The PDK used here is IHP SG13G2 with a modified .lib file: the timing, capacitance and power values were changed, while the .lef, .gds and wire RC files are unchanged. All results below are for the modified .lib, and differ from what the original PDK gives.

==> src/rtl/syscall_disp_queue.sv <==
// syscall_disp_queue: captures syscall print values into a display FIFO and latches the exit halt flag.
module syscall_disp_queue #(
  parameter int DATA_W = 32,
  parameter int DEPTH = 8,
  parameter logic [DATA_W-1:0] EXIT_CODE = 32'h0000000a,
  parameter int CNT_W = 16,
  localparam int AW = $clog2(DEPTH),
  localparam int PW = AW + 1
) (
  input  logic              clk,
  input  logic              rst,
  input  logic              syscall,
  input  logic              stall,
  input  logic [DATA_W-1:0] rf_a,
  input  logic [DATA_W-1:0] rf_b,
  input  logic              disp_next,
  output logic [DATA_W-1:0] disp_out,
  output logic              disp_valid,
  output logic [PW-1:0]     pending,
  output logic              overflow,
  output logic              halt,
  output logic [CNT_W-1:0]  print_cnt
);
  logic [DATA_W-1:0] mem [DEPTH];
  logic [AW-1:0] rd, wr;
  logic ev, prt, ext, empty, full, pop, direct, push, drop;
  always_comb begin
    ev     = syscall & ~stall & ~halt;
    prt    = ev & (rf_a != EXIT_CODE);
    ext    = ev & (rf_a == EXIT_CODE);
    empty  = pending == '0;
    full   = pending == PW'(DEPTH);
    pop    = disp_next & ~empty;
    // With an empty FIFO the print goes straight to the display on the first
    // capture, or bypasses the queue when the operator is advancing anyway.
    direct = prt & empty & (~disp_valid | disp_next);
    push   = prt & ~direct & (~full | pop);
    drop   = prt & full & ~pop;
  end
  always_ff @(posedge clk or negedge rst) begin
    if (!rst) begin
      disp_out   <= '0;
      disp_valid <= 1'b0;
      pending    <= '0;
      overflow   <= 1'b0;
      halt       <= 1'b0;
      print_cnt  <= '0;
      rd         <= '0;
      wr         <= '0;
    end else begin
      if (pop) disp_out <= mem[rd];
      else if (direct) disp_out <= rf_b;
      if (direct) disp_valid <= 1'b1;
      if (pop) rd <= rd + AW'(1);
      if (push) wr <= wr + AW'(1);
      pending <= pending + PW'(push) - PW'(pop);
      if (drop) overflow <= 1'b1;
      if (ext) halt <= 1'b1;
      if (prt && print_cnt != '1) print_cnt <= print_cnt + CNT_W'(1);
    end
  end
  always_ff @(posedge clk)
    if (push) mem[wr] <= rf_b;
endmodule

==> config.mk <==
export PLATFORM = ihp-sg13g2
export DESIGN_NAME = syscall_disp_queue
export DESIGN_NICKNAME = d
export VERILOG_FILES = /design/src/rtl/syscall_disp_queue.sv
export SDC_FILE = /design/constraint.sdc
export NUM_CORES = 1
export LEC_CHECK = 0
export ABC_AREA = 1
export BUFFER_PORTS_ARGS = -buffer_cell sg13g2_buf_2
export CAP_MARGIN = 20
export CELL_PAD_IN_SITES_DETAIL_PLACEMENT = 0
export CELL_PAD_IN_SITES_GLOBAL_PLACEMENT = 1
export CORE_ASPECT_RATIO = 1.2
export CORE_UTILIZATION = 30
export CTS_CLUSTER_SIZE = 5
export DETAILED_ROUTE_END_ITERATION = 10
export LIB_FILES = /design/modified/sg13g2_stdcell_typ_1p20V_25C.lib
export PLACE_DENSITY_LB_ADDON = 0.25
export SYNTH_ARGS = -nofsm -noshare
export SYNTH_HDL_FRONTEND = slang
export SYNTH_SLANG_ARGS = --single-unit
==> constraint.sdc <==
create_clock -name clk -period 1.3 [get_ports clk]
set_input_delay 0.065 -clock clk [delete_from_list [all_inputs] [get_ports clk]]
set_output_delay 0.065 -clock clk [all_outputs]
set_load 0.01 [all_outputs]
==> ihp-sg13g2_excerpts/config.mk <==
# From ihp-sg13g2/config.mk (excerpt)
# The design's config.mk overrides what is set with ?=.
export DONT_USE_CELLS += \
sg13g2_lgcp_1 \
sg13g2_sighold \
sg13g2_slgcp_1 \
sg13g2_dfrbp_2
export IO_PLACER_V ?= Metal2
export IO_PLACER_H ?= Metal3
export MIN_ROUTING_LAYER    ?= Metal2
export MAX_ROUTING_LAYER    ?= Metal5
==> ihp-sg13g2_excerpts/tech.lef <==
# From ihp-sg13g2/lef/sg13g2_tech.lef (excerpt)
LAYER Metal1
  TYPE ROUTING ;
  DIRECTION HORIZONTAL ;
  PITCH 0.42 ;
  WIDTH 0.16 ;
END Metal1
LAYER Metal2
  TYPE ROUTING ;
  DIRECTION VERTICAL ;
  PITCH 0.48 ;
  WIDTH 0.20 ;
END Metal2
LAYER Metal3
  TYPE ROUTING ;
  DIRECTION HORIZONTAL ;
  PITCH 0.42 ;
  WIDTH 0.20 ;
END Metal3
LAYER Metal4
  TYPE ROUTING ;
  DIRECTION VERTICAL ;
  PITCH 0.48 ;
  WIDTH 0.20 ;
END Metal4
LAYER Metal5
  TYPE ROUTING ;
  DIRECTION HORIZONTAL ;
  PITCH 0.42 ;
  WIDTH 0.20 ;
END Metal5
# From ihp-sg13g2/lef/sg13g2_stdcell.lef (excerpt)
SITE CoreSite
  CLASS CORE ;
  SIZE 0.48 BY 3.78 ;
END CoreSite
==> ihp-sg13g2_excerpts/setRC.tcl <==
# From ihp-sg13g2/setRC.tcl (excerpt)
# Resistance in kohm and capacitance in pF, per um of wire. Final timing uses extracted values instead.
set_layer_rc -layer Metal2 -resistance 2.53519E-03 -capacitance 1.69121E-04
set_layer_rc -layer Metal3 -resistance 1.54329E-03 -capacitance 1.82832E-04
set_layer_rc -layer Metal4 -resistance 6.31424E-04 -capacitance 1.66454E-04
set_layer_rc -layer Metal5 -resistance 6.84051E-04 -capacitance 8.57431E-05
set_wire_rc -signal -resistance 2.07259E-03 -capacitance 1.73072E-04
set_wire_rc -clock -resistance 2.48603E-03 -capacitance 1.44812E-04
==> ihp-sg13g2_excerpts/modified/cells.lib <==
/* modified .lib (not the original values) */
/* Excerpt of the modified library that the flow read. It holds, for a selection of cell families,
   the type with the most instances after synthesis of the first run. Some cells of the worst setup
   path after layout of the first run are included. Some of that path's arcs have their delay table,
   with only the index points near the path's slews and loads. The other tables are samples, cut to
   their first index points. Everything else is left out. */
/* /design/modified/sg13g2_stdcell_typ_1p20V_25C.lib (modified) */
library (sg13g2_stdcell_typ_1p20V_25C) {
  delay_model : table_lookup;
  capacitive_load_unit (1,pf);
  leakage_power_unit : "1pW";
  time_unit : "1ns";
  voltage_unit : "1V";
  nom_voltage : 1.2;
  power_lut_template (POWER_7x7ds1) {
    variable_1 : input_transition_time;
    variable_2 : total_output_net_capacitance;
  }
  lu_table_template (TIMING_DELAY_7x7ds1) {
    variable_1 : input_net_transition;
    variable_2 : total_output_net_capacitance;
  }
  power_lut_template (passive_POWER_7x1ds1) {
    variable_1 : input_transition_time;
  }
  cell (sg13g2_a21oi_1) {
    area : 9.072;
    cell_leakage_power : 91.5816;
    pin (Y) {
      direction : "output";
      function : "!((A1*A2)+B1)";
      max_capacitance : 0.3;
      timing () {
        related_pin : "A1";
        timing_sense : negative_unate;
        timing_type : combinational;
        cell_rise (TIMING_DELAY_7x7ds1) {
          index_1 ("0.0186, 0.0966");
          index_2 ("0.001, 0.0234");
          values ( \
            "0.0272079, 0.103648", \
            "0.0421357, 0.122474" \
          );
        }
      }
    }
    pin (A1) {
      direction : "input";
      capacitance : 0.00265225;
    }
    pin (A2) {
      direction : "input";
      capacitance : 0.00268355;
    }
    pin (B1) {
      direction : "input";
      capacitance : 0.0025329;
    }
  }
  cell (sg13g2_and2_1) {
    area : 9.072;
    cell_leakage_power : 71.5572;
    pin (X) {
      direction : "output";
      function : "(A*B)";
      max_capacitance : 0.3;
      timing () {
        related_pin : "A";
        timing_sense : positive_unate;
        timing_type : combinational;
        cell_rise (TIMING_DELAY_7x7ds1) {
          index_1 ("0.0186, 0.0966, 0.174");
          index_2 ("0.001, 0.0234");
          values ( \
            "0.0391155, 0.0796984", \
            "0.0581074, 0.0992645", \
            "0.0705705, 0.112215" \
          );
        }
      }
    }
    pin (A) {
      direction : "input";
      capacitance : 0.00269511;
    }
    pin (B) {
      direction : "input";
      capacitance : 0.00268829;
    }
  }
  cell (sg13g2_buf_1) {
    area : 7.2576;
    cell_leakage_power : 56.2617;
    pin (X) {
      direction : "output";
      function : "A";
      max_capacitance : 0.3;
    }
    pin (A) {
      direction : "input";
      capacitance : 0.00199178;
    }
  }
  cell (sg13g2_buf_2) {
    area : 9.072;
    pin (X) {
      direction : "output";
      function : "A";
      max_capacitance : 0.6;
      timing () {
        related_pin : "A";
        timing_sense : positive_unate;
        timing_type : combinational;
        cell_fall (TIMING_DELAY_7x7ds1) {
          index_1 ("0.0186, 0.0966, 0.174");
          index_2 ("0.001, 0.0468");
          values ( \
            "0.0482277, 0.0968287", \
            "0.0768897, 0.126518", \
            "0.0957338, 0.146867" \
          );
        }
      }
    }
    pin (A) {
      direction : "input";
      capacitance : 0.00230495;
    }
  }
  cell (sg13g2_dfrbpq_1) {
    area : 48.9888;
    cell_leakage_power : 224.627;
    pin (Q) {
      direction : "output";
      function : "IQ";
      max_capacitance : 0.3;
      timing () {
        related_pin : "CLK";
        timing_sense : non_unate;
        timing_type : rising_edge;
        cell_rise (TIMING_DELAY_7x7ds1) {
          index_1 ("0.0186, 0.0966");
          index_2 ("0.001, 0.0234");
          values ( \
            "0.104729, 0.148443", \
            "0.129902, 0.174" \
          );
        }
      }
    }
    pin (CLK) {
      direction : "input";
      capacitance : 0.00279738;
      internal_power () {
        rise_power (passive_POWER_7x1ds1) {
          index_1 ("0.0186, 0.0966, 0.174");
          values ( \
            "0.0101631, 0.00980766, 0.00983195" \
          );
        }
      }
    }
    pin (D) {
      direction : "input";
      capacitance : 0.00143382;
    }
    pin (RESET_B) {
      direction : "input";
      capacitance : 0.00513753;
    }
    ff (IQ,IQN) {
      clear : "RESET_B'";
      clocked_on : "CLK";
      next_state : "D";
    }
  }
  cell (sg13g2_inv_1) {
    area : 5.4432;
    cell_leakage_power : 37.1719;
    pin (Y) {
      direction : "output";
      function : "!(A)";
      max_capacitance : 0.3;
      timing () {
        related_pin : "A";
        timing_sense : negative_unate;
        timing_type : combinational;
        cell_rise (TIMING_DELAY_7x7ds1) {
          index_1 ("0.0186, 0.0966");
          index_2 ("0.001, 0.0234");
          values ( \
            "0.0150122, 0.0619747", \
            "0.0290784, 0.0929867" \
          );
        }
      }
    }
    pin (A) {
      direction : "input";
      capacitance : 0.00272408;
    }
  }
  cell (sg13g2_mux2_1) {
    area : 18.144;
    cell_leakage_power : 140.413;
    pin (X) {
      direction : "output";
      function : "(!S*A0)+(S*A1)";
      max_capacitance : 0.3;
      timing () {
        related_pin : "A0";
        timing_sense : positive_unate;
        timing_type : combinational;
        cell_rise (TIMING_DELAY_7x7ds1) {
          index_1 ("0.0186, 0.0966");
          index_2 ("0.001, 0.0234");
          values ( \
            "0.0443246, 0.0839456", \
            "0.0642493, 0.104057" \
          );
        }
      }
    }
    pin (A0) {
      direction : "input";
      capacitance : 0.0025303;
    }
    pin (A1) {
      direction : "input";
      capacitance : 0.002625;
    }
    pin (S) {
      direction : "input";
      capacitance : 0.00459578;
    }
  }
  cell (sg13g2_nand2_1) {
    area : 7.2576;
    cell_leakage_power : 42.2477;
    pin (Y) {
      direction : "output";
      function : "!(A*B)";
      max_capacitance : 0.3;
      timing () {
        related_pin : "A";
        timing_sense : negative_unate;
        timing_type : combinational;
        cell_fall (TIMING_DELAY_7x7ds1) {
          index_1 ("0.0186, 0.0966");
          index_2 ("0.001, 0.0234");
          values ( \
            "0.0198985, 0.0819337", \
            "0.0349346, 0.109295" \
          );
        }
      }
      internal_power () {
        related_pin : "B";
        rise_power (POWER_7x7ds1) {
          index_1 ("0.0186, 0.0966");
          index_2 ("0.001, 0.0234, 0.039");
          values ( \
            "0.00128516, 0.00138236, 0.0013661", \
            "0.00118465, 0.00129268, 0.0012961" \
          );
        }
      }
    }
    pin (A) {
      direction : "input";
      capacitance : 0.00277049;
    }
    pin (B) {
      direction : "input";
      capacitance : 0.002859;
    }
  }
  cell (sg13g2_nor2_1) {
    area : 7.2576;
    cell_leakage_power : 35.6571;
    pin (Y) {
      direction : "output";
      function : "!(A+B)";
      max_capacitance : 0.3;
    }
    pin (A) {
      direction : "input";
      capacitance : 0.00252376;
    }
    pin (B) {
      direction : "input";
      capacitance : 0.00242282;
    }
  }
  cell (sg13g2_nor2b_1) {
    area : 9.072;
    pin (Y) {
      direction : "output";
      function : "!(A+!B_N)";
      max_capacitance : 0.3;
      timing () {
        related_pin : "A";
        timing_sense : negative_unate;
        timing_type : combinational;
        cell_rise (TIMING_DELAY_7x7ds1) {
          index_1 ("0.0186, 0.0966");
          index_2 ("0.0234, 0.039");
          values ( \
            "0.0991719, 0.152371", \
            "0.119982, 0.173249" \
          );
        }
      }
    }
    pin (A) {
      direction : "input";
      capacitance : 0.00242649;
    }
    pin (B_N) {
      direction : "input";
      capacitance : 0.00188072;
    }
  }
  cell (sg13g2_nor3_1) {
    area : 9.072;
    pin (Y) {
      direction : "output";
      function : "!(A+B+C)";
      max_capacitance : 0.3;
      timing () {
        related_pin : "B";
        timing_sense : negative_unate;
        timing_type : combinational;
        cell_rise (TIMING_DELAY_7x7ds1) {
          index_1 ("0.0186, 0.0966");
          index_2 ("0.0234, 0.039");
          values ( \
            "0.159397, 0.240088", \
            "0.176347, 0.257255" \
          );
        }
      }
    }
    pin (A) {
      direction : "input";
      capacitance : 0.00249911;
    }
    pin (B) {
      direction : "input";
      capacitance : 0.00250848;
    }
    pin (C) {
      direction : "input";
      capacitance : 0.00240597;
    }
  }
  cell (sg13g2_o21ai_1) {
    area : 9.072;
    cell_leakage_power : 72.1848;
    pin (Y) {
      direction : "output";
      function : "!((A1+A2)*B1)";
      max_capacitance : 0.3;
      timing () {
        related_pin : "A2";
        timing_sense : negative_unate;
        timing_type : combinational;
        cell_rise (TIMING_DELAY_7x7ds1) {
          index_1 ("0.0186, 0.0966");
          index_2 ("0.001, 0.0234, 0.039");
          values ( \
            "0.0450325, 0.1666, 0.249277", \
            "0.067681, 0.194034, 0.276981" \
          );
        }
      }
      internal_power () {
        related_pin : "B1";
        rise_power (POWER_7x7ds1) {
          index_1 ("0.0186, 0.0966, 0.174");
          index_2 ("0.001, 0.0234");
          values ( \
            "0.00198506, 0.00258703", \
            "0.00180529, 0.00231037", \
            "0.00197909, 0.00214082" \
          );
        }
      }
    }
    pin (A1) {
      direction : "input";
      capacitance : 0.00276467;
    }
    pin (A2) {
      direction : "input";
      capacitance : 0.00273929;
    }
    pin (B1) {
      direction : "input";
      capacitance : 0.0026319;
    }
  }
  cell (sg13g2_or2_1) {
    area : 9.072;
    cell_leakage_power : 70.0859;
    pin (X) {
      direction : "output";
      function : "(A+B)";
      max_capacitance : 0.3;
      timing () {
        related_pin : "A";
        timing_sense : positive_unate;
        timing_type : combinational;
        cell_rise (TIMING_DELAY_7x7ds1) {
          index_1 ("0.0186, 0.0966, 0.174");
          index_2 ("0.001, 0.0234, 0.039");
          values ( \
            "0.0434024, 0.0942026, 0.127646", \
            "0.0720184, 0.123222, 0.156706", \
            "0.0904727, 0.142345, 0.175798" \
          );
        }
      }
    }
    pin (A) {
      direction : "input";
      capacitance : 0.00232062;
    }
    pin (B) {
      direction : "input";
      capacitance : 0.00215929;
    }
  }
  cell (sg13g2_tiehi) {
    area : 7.2576;
    cell_leakage_power : 38.9043;
    pin (L_HI) {
      direction : "output";
      function : "1";
    }
  }
  cell (sg13g2_xnor2_1) {
    area : 14.5152;
    cell_leakage_power : 136.337;
    pin (Y) {
      direction : "output";
      function : "!(A^B)";
      max_capacitance : 0.3;
      timing () {
        related_pin : "A";
        timing_sense : non_unate;
        timing_type : combinational;
        cell_rise (TIMING_DELAY_7x7ds1) {
          index_1 ("0.0186, 0.0966");
          index_2 ("0.001, 0.0234");
          values ( \
            "0.0522203, 0.178958", \
            "0.0786603, 0.20984" \
          );
        }
      }
    }
    pin (A) {
      direction : "input";
      capacitance : 0.00432878;
    }
    pin (B) {
      direction : "input";
      capacitance : 0.003918;
    }
  }
}
The following results are with the modified .lib, not the original.
# Cells and area after synthesis of the first run, for the excerpt's cell types
[synth_cell_usage] cell="dfrbpq_1" n=317 area_um2=15529.4
[synth_cell_usage] cell="o21ai_1" n=291 area_um2=2640.0
[synth_cell_usage] cell="nand2_1" n=247 area_um2=1792.6
[synth_cell_usage] cell="a21oi_1" n=169 area_um2=1533.2
[synth_cell_usage] cell="inv_1" n=128 area_um2=696.7
[synth_cell_usage] cell="nor2_1" n=116 area_um2=841.9
[synth_cell_usage] cell="buf_1" n=108 area_um2=783.8
[synth_cell_usage] cell="mux2_1" n=22 area_um2=399.2
[synth_cell_usage] cell="nor3_1" n=19 area_um2=172.4
[synth_cell_usage] cell="nor2b_1" n=12 area_um2=108.9
[synth_cell_usage] cell="xnor2_1" n=9 area_um2=130.6
[synth_cell_usage] cell="buf_2" n=8 area_um2=72.6
[synth_cell_usage] cell="and2_1" n=1 area_um2=9.1
[synth_cell_usage] cell="or2_1" n=1 area_um2=9.1
[synth_cell_usage] cell="tiehi" n=1 area_um2=7.3
[synth_cell_usage] cell="other types (17)" n=174 area_um2=1894.5
[synth_cell_usage] cell="all cells" n=1623 area_um2=26621.2

# Cell delays on the worst setup path of the routed design of the first run
# With extracted wires. A load is pins plus wire; the timer also models wire resistance, so a delay can differ from the table's value at that load.
[layout_launch] path_type="in2reg" input_arrival_ns=0.0650
[layout_arcs] cell="dlygate4sd3_1" arc="A->X" edges="fall->fall" input_wire_delay_ns=0.0000 in_slew_ns=0.0000 fanout=1 load_cap_pF=0.0027 cell_delay_ns=0.2800
[layout_arcs] cell="buf_2" arc="A->X" edges="fall->fall" input_wire_delay_ns=0.0000 in_slew_ns=0.0285 fanout=1 load_cap_pF=0.0046 cell_delay_ns=0.0557
[layout_arcs] cell="inv_1" arc="A->Y" edges="fall->rise" input_wire_delay_ns=0.0000 in_slew_ns=0.0166 fanout=3 load_cap_pF=0.0120 cell_delay_ns=0.0374
[layout_arcs] cell="nand2_1" arc="A->Y" edges="rise->fall" input_wire_delay_ns=0.0001 in_slew_ns=0.0396 fanout=1 load_cap_pF=0.0040 cell_delay_ns=0.0326
[layout_arcs] cell="nand2_1" arc="B->Y" edges="fall->rise" input_wire_delay_ns=0.0000 in_slew_ns=0.0248 fanout=2 load_cap_pF=0.0066 cell_delay_ns=0.0296
[layout_arcs] cell="nand2_1" arc="A->Y" edges="rise->fall" input_wire_delay_ns=0.0000 in_slew_ns=0.0262 fanout=1 load_cap_pF=0.0030 cell_delay_ns=0.0271
[layout_arcs] cell="nor3_1" arc="B->Y" edges="fall->rise" input_wire_delay_ns=0.0000 in_slew_ns=0.0207 fanout=3 load_cap_pF=0.0245 cell_delay_ns=0.1652
[layout_arcs] cell="inv_1" arc="A->Y" edges="rise->fall" input_wire_delay_ns=0.0008 in_slew_ns=0.1950 fanout=2 load_cap_pF=0.0070 cell_delay_ns=0.0588
[layout_arcs] cell="nor2b_1" arc="A->Y" edges="fall->rise" input_wire_delay_ns=0.0001 in_slew_ns=0.0413 fanout=7 load_cap_pF=0.0280 cell_delay_ns=0.1208
[layout_arcs] cell="nand3_1" arc="A->Y" edges="rise->fall" input_wire_delay_ns=0.0002 in_slew_ns=0.1428 fanout=2 load_cap_pF=0.0052 cell_delay_ns=0.0720
[layout_arcs] cell="buf_1" arc="A->X" edges="fall->fall" input_wire_delay_ns=0.0000 in_slew_ns=0.0559 fanout=7 load_cap_pF=0.0388 cell_delay_ns=0.1249
[layout_arcs] cell="buf_1" arc="A->X" edges="fall->fall" input_wire_delay_ns=0.0006 in_slew_ns=0.0989 fanout=8 load_cap_pF=0.0344 cell_delay_ns=0.1318
[layout_arcs] cell="o21ai_1" arc="A2->Y" edges="fall->rise" input_wire_delay_ns=0.0009 in_slew_ns=0.0889 fanout=1 load_cap_pF=0.0030 cell_delay_ns=0.0764
[layout_capture] arrival_time_ns=1.2804 t_required_ns=1.4413 slack_ns=0.1609

The following results are with the modified .lib, not the original.
==> results of run 1 <==
[through the flow]
stage	cell area, um2	worst slack, ps	power, mW	hold slack, ps	utilization (%)
6_report	34500	161	36.8	36.2	39.5
5_1_grt	34500	27.4	39.1	21.2	39.5
2_1_floorplan	28500	355	24.0	129	-
4_1_cts	34500	155	37.2	12.7	39.5
3_3_place_gp	30200	209	27.1	177	34.6
3_5_place_dp	30200	186	27.2	181	34.6
[flip-flops by register name (all words and copies together), names as in the netlist]
| register | count |
|---|---|
| mem | 256 |
| disp_out | 32 |
| print_cnt | 16 |
| halt | 1 |
| disp_valid | 1 |
| rd | 3 |
| wr | 3 |
| overflow | 1 |
| pending | 4 |
[metal layers]
metal	share of wire, %	routed length [um]
Metal5	0	0
Metal2	51	28500
Metal4	0.95	529
Metal3	48	26500
[final timing paths]
kind / start / to / slack, ps
max: disp_next / mem[3][27]$_DFFE_PP_ / 160
min: rst / print_cnt[12]$_DFFE_PN0P_ / 40
max reg2reg: pending[2]$_DFF_PN0_ / mem[3][27]$_DFFE_PP_ / 200
min reg2reg: mem[5][22]$_DFFE_PP_ / mem[5][22]$_DFFE_PP_ / 180
max in group asynchronous: rst / disp_valid$_DFFE_PN0P_ / 890
min in group clk: syscall / print_cnt[13]$_DFFE_PN0P_ / 80
[power breakdown]
| group | internal (mW) | switching [mW] | total (mW) |
|---|---|---|---|
| registers | 17.8 | 1.39 | 19.2 |
| logic | 2.95 | 4.90 | 7.85 |
| clock network | 6.27 | 3.45 | 9.72 |
| total | 27.1 | 9.74 | 36.8 |
[layout make-up]
class                      count  share of cell area (%)
inverter                     129                    2.04
clock buffer                  82                    10.7
tie                          256                    5.39
timing repair buffer         355                    9.45
sequential                   317                    45.1
multi-input combinational   1056                    27.3
[kinds of logic after synthesis]
kind of cell,synth area share [%]
AND/OR/NAND/NOR,15.2
multiplexers,1.50
other,0.0273
buffers and inverters,6.26
AO/OA/AOI/OAI,18.0
XOR/XNOR,0.709
flip-flops,58.3
[cell usage in the layout (no fill, tap or decap), types with 22 or more instances in the layout]
cell	count
inv_1	128
o21ai_1	291
buf_1	162
mux2_1	22
dfrbpq_1	317
a21oi_1	169
nand2_1	247
a22oi_1	40
buf_2	146
nand3_1	83
nor2_1	116
dlygate4sd3_1	36
tiehi	256
buf_16	81
[repair_timing]
action,4_1_cts,5_1_grt
hold endpoints to repair,77,0
hold buffers,36,0
setup buffers,0,0
==> metrics.cfg, run 1 <==
[outcome]
outcome = finished, violations left
violations = fanout limit

[clock_tree]
clkSinkCount = 317
numCtsBuffers = 81
post_cts_resized = 0
clk_latency_ps = 230
cts_tree = done
cts-root-buf = buf_16
cts.clk_slew.worst_paths_ps = 20
h-tree-depth = 4
clock_path_buffers = 3

[floorplan]
die_h_um = 361
dieArea_um2 = 111000
fp.coreArea_um2 = 87300
start_util_pct = 30.5
rows = 85
die_width_um = 307
n_tap_cell = 0
ioPinCount = 124

[grt]
grt_max_degree = 17
use_metal4_pct = 0.0528
grt_pass1_vias = 12885
track_usage_pct = 6.59
metal3_usage_pct = 11.6
antenna_found_initial = 0
use_metal2_pct = 15.0
overflow = 0
grt_pass1_wl_um = 86500
grt_busiest_layer = Metal2

[worst_setup_path]
cp_max_fo = 8
slowest_delay_ps = 280
path_buf_inv = 6
crit_type = in -> reg
crit_required_ps = 1440
worstPathCellList = dlygate4sd3_1 -> buf_2 -> inv_1 -> nand2_1 -> nand2_1 -> nand2_1 -> nor3_1 -> inv_1 -> nor2b_1 -> nand3_1 -> buf_1 -> buf_1 -> o21ai_1
crit_path_start_kind = input pin
cp_top_family = buffers and inverters
reg2reg_depth = 10
end_kind = flip-flop
crit_cells = 13
cp_common_cell = nand2_1
worstPathArrival_ps = 1280
crit_path_top_delay_cell = dlygate4sd3_1

[final_layout]
diodes = 0
area.growth.synth_to_final_pct = 29.5
register_area_um2 = 15500
multi_input_area_um2 = 9420
final_nets = 2265
fin_cells = 2195
fill_cells = 5446
drive_above_1_share_pct = 12.1

[drt]
drt-total-wl_um = 55600
wl_per_cell_um = 25.3
vias = 11998
postRouteAntennaNets = 0
drc = 0
firstDrtPassIters = 4
dr.first_iter.drc_count = 449
viasPerCell = 5.47

[yosys]
synth_top_flop_cell = dfrbpq_1
syn_inst = 1623
synth_top_area_share_pct = 58.3
avgSynthCellArea_um2 = 16.4
yosys.area.top_type = dfrbpq_1
synthMostInstantiatedCell = dfrbpq_1
syn_area_um2 = 26600
synthTopCellsByArea = dfrbpq_1, o21ai_1, nand2_1, a21oi_1, nor2_1
yosysWarnings = 1
synth-seq-cells = 317
synth_common_cells = dfrbpq_1, o21ai_1, nand2_1
yosysSeqAreaShare_pct = 58.3
synth_cell_types = 32

[sta]
fin_crit_sh_pct = 87.6
worst_pin_slew_ps = 255
max_freq_mhz = 878
tns_ps = 0
hold_violations = 0
rsz0062_at_grt = no
post-route-min-period_ps = 1140
finalMaxSlewViolations = 0
slew_headroom_pct = 89.8
setup_viol = 0
drv_fanout = 1
clock_skew_ps = 7.31

[placed_design]
io_buffers = 123
gp_congestion = 0.470
dp_hpwl_um = 42300
dpl.cell_count = 2077

[worst_hold_path]
hold_path.class = in -> async

[power_and_ir_drop]
p_per_area_nw_per_um2 = 1070
peakVddDrop_uv = 12000
p_leak_nw = 2280

[run]
max_cap_violations = 0

(Power assumes the default switching activity.)
==> run 2: changes to the inputs <==
--- a/config.mk
+++ b/config.mk
@@ -5,7 +5,6 @@
 export SDC_FILE = /design/constraint.sdc
 export NUM_CORES = 1
 export LEC_CHECK = 0
-export ABC_AREA = 1
 export BUFFER_PORTS_ARGS = -buffer_cell sg13g2_buf_2
 export CAP_MARGIN = 20
 export CELL_PAD_IN_SITES_DETAIL_PLACEMENT = 0
The following results are with the modified .lib, not the original.
==> run 2 against run 1 <==
The run still ends with fanout limit unresolved; clock-buffer cell count did not move; sequential share of layout area shrank 1.0 points; sequential power increased by 2%; hold slack improved by 120 ps; register-to-register slack got worse by 20 ps; clock power barely moved; final cell count fell by 24%; synthesized cell count decreased by 31%; largest cell class unchanged; largest power group unchanged; highest routed layer unchanged.
==> metrics.cfg, run 2 <==
[outcome]
outcome = finished, violations left
violations = fanout limit

[yosys]
synth_top_area_share_pct = 54.3
avgSynthCellArea_um2 = 25.4
yosys.area.top_type = dfrbpq_1
yosysWarnings = 1
synth_top_flop_cell = dfrbpq_1
synth_common_cells = dfrbpq_1, mux2_1, nand4_1
synth-seq-cells = 317
synth_cell_types = 38
synthMostInstantiatedCell = dfrbpq_1
synthTopCellsByArea = dfrbpq_1, mux2_1, mux4_1, nand4_1, buf_16
syn_area_um2 = 28600
syn_inst = 1127
yosysSeqAreaShare_pct = 54.3

[sta]
max_freq_mhz = 871
post-route-min-period_ps = 1150
fin_crit_sh_pct = 88.3
worst_pin_slew_ps = 364
clock_skew_ps = 7.41
setup_viol = 0
hold_violations = 0
slew_headroom_pct = 85.5
rsz0062_at_grt = no
drv_fanout = 1
tns_ps = 0
finalMaxSlewViolations = 0

[worst_hold_path]
min_path_cells = 5
hold_path.class = in -> reg
hold_start = syscall
min_to = disp_valid$_DFFE_PN0P_

[floorplan]
rows = 89
die_width_um = 317
ioPinCount = 124
n_tap_cell = 0
start_util_pct = 30.2
fp.coreArea_um2 = 94600
dieArea_um2 = 118000
die_h_um = 373

[final_layout]
design_area_um2 = 35300
final_common_cell = dfrbpq_1
final_nets = 1739
top_register = mem
diodes = 0
area.growth.synth_to_final_pct = 23.3
largest_reg_flops = 256
mostFrequentLayoutCells = dfrbpq_1, mux2_1, tiehi
fin_cells = 1669
drive_above_1_share_pct = 16.3
top_regs = mem x256, disp_out x32, print_cnt x16
fill_cells = 5742

[drt]
firstDrtPassIters = 4
viasPerCell = 5.96
vias = 9942
wl_per_cell_um = 34.1
postRouteAntennaNets = 0
dr.first_iter.drc_count = 402
drt-total-wl_um = 56900
drc = 0

[power_and_ir_drop]
clkPwrFrac_pct = 25.2
combPwrFrac_pct = 24.1
p_per_area_nw_per_um2 = 1090
p_leak_nw = 2580
swShare_pct = 22.5
intPower_mw = 29.9
p_switching_mw = 8.67
peakVddDrop_uv = 11500
p_seq_share_pct = 50.7

[worst_setup_path]
ff2ff_setup_slack_ps = 180
slowest_delay_ps = 280
reg2reg_depth = 9
cp_max_fo = 8
crit_path_top_delay_cell = dlygate4sd3_1
path_buf_inv = 6
crit_type = in -> reg
worstPathArrival_ps = 1300
cp_top_family = buffers and inverters
rr_endpoint = mem[2][15]$_DFFE_PP_
r2r-start = disp_valid$_DFFE_PN0P_
crit_required_ps = 1450
cp_common_cell = buf_2
worstPathCellList = dlygate4sd3_1 -> buf_2 -> nor2b_2 -> nor2b_1 -> o21ai_1 -> buf_2 -> buf_1 -> nor4_2 -> buf_8 -> buf_2 -> mux2_1
crit_path_start_kind = input pin
crit_cells = 11
end_kind = flip-flop

[placed_design]
dp_hpwl_um = 42100
dpl.cell_count = 1552
gp_congestion = 0.537
io_buffers = 123
place_area_um2 = 31000

[clock_tree]
clkSinkCount = 317
cts.clk_slew.worst_paths_ps = 20
clock_path_buffers = 3
h-tree-depth = 4
post_cts_resized = 0
cts-root-buf = buf_16
numCtsBuffers = 81
clk_latency_ps = 230
cts_tree = done

[grt]
track_usage_pct = 6.38
grt_pass1_wl_um = 85900
grt_pass1_vias = 11130
overflow = 0
antenna_found_initial = 0
grt_max_degree = 17

[run]
max_cap_violations = 0

run 2: cell families (layout without fill, tap and decap cells):
family	count (synthesis)	count (layout)	synth area share [%]
multiplexers	354	354	26.9
flip-flops	317	317	54.3
AND/OR/NAND/NOR	254	254	8.78
buffers and inverters	133	420	7.36
AO/OA/AOI/OAI	49	49	1.66
XOR/XNOR	19	19	0.964
other	1	256	0.0254
run 2: worst reg2reg max path, stage delays in order (launching register included):
cell      delay, ps
dfrbpq_1        140
nand2b_2         40
o21ai_1          70
o21ai_1         130
buf_2           130
buf_1            90
nor4_2          110
buf_8           100
buf_2           130
mux2_1          110
run 2: final cells by class:
cell class              instances  area [um2]  area share, %
tie cells                     256        1860           5.27
flip-flops and latches        317       15500           44.0
clock buffers                  82        3700           10.5
inverters                       7        38.1          0.108
repair buffers                331        3190           9.04
multi-input cells             676       11000           31.1
run 2: how the worst max path moves through the flow:
stage,start,endpoint,slack (ps)
final,stall,mem[2][15]$_DFFE_PP_,150
after global routing,pending[2]$_DFF_PN0_,mem[5][20]$_DFFE_PP_,110
after CTS,disp_valid$_DFFE_PN0P_,mem[5][20]$_DFFE_PP_,170
after detailed placement,rf_a[25],mem[7][3]$_DFFE_PP_,150
after global placement,rf_a[25],mem[7][3]$_DFFE_PP_,140
after floorplan,pending[3]$_DFF_PN0_,mem[3][10]$_DFFE_PP_,500
run 2: power by group through the flow:
stage | clock, mW | sequential [mW] | combinational, mW
after CTS | 9.89 | 19.7 | 9.47
after detailed placement | 0 | 19.7 | 9.36
final | 9.74 | 19.6 | 9.30
after floorplan | 0 | 19.0 | 7.45
after global placement | 0 | 19.7 | 9.29
after global routing | 10.3 | 20.0 | 10.2
run 2: per-layer routing:
layer | wire, um | vias up | global-route usage [%] | share of wire (%)
Metal4 | 383 | 0 | 0.0109 | 0.67
Metal5 | 0 | - | 0 | 0
Metal1 | - | 5274 | - | -
Metal2 | 28300 | 4596 | 14.6 | 50
Metal3 | 28300 | 72 | 11.2 | 50
run 2: what timing repair did:
action                                 in CTS  in global routing
hold buffers                               35                  0
setup buffers                               0                  0
endpoints found under the hold margin      48                  0
setup endpoints to repair                   0                  0
run 2: per-stage QoR:
stage          util (%)  setup slack (ps)  power, mW  hold WS, ps
4_1_cts            37.3               174       39.0          111
6_report           37.3               152       38.6          153
2_1_floorplan         -               503       26.4          130
5_1_grt            37.3               109       40.5          126
3_5_place_dp       32.8               149       29.1          184
3_3_place_gp       32.8               138       29.0          182
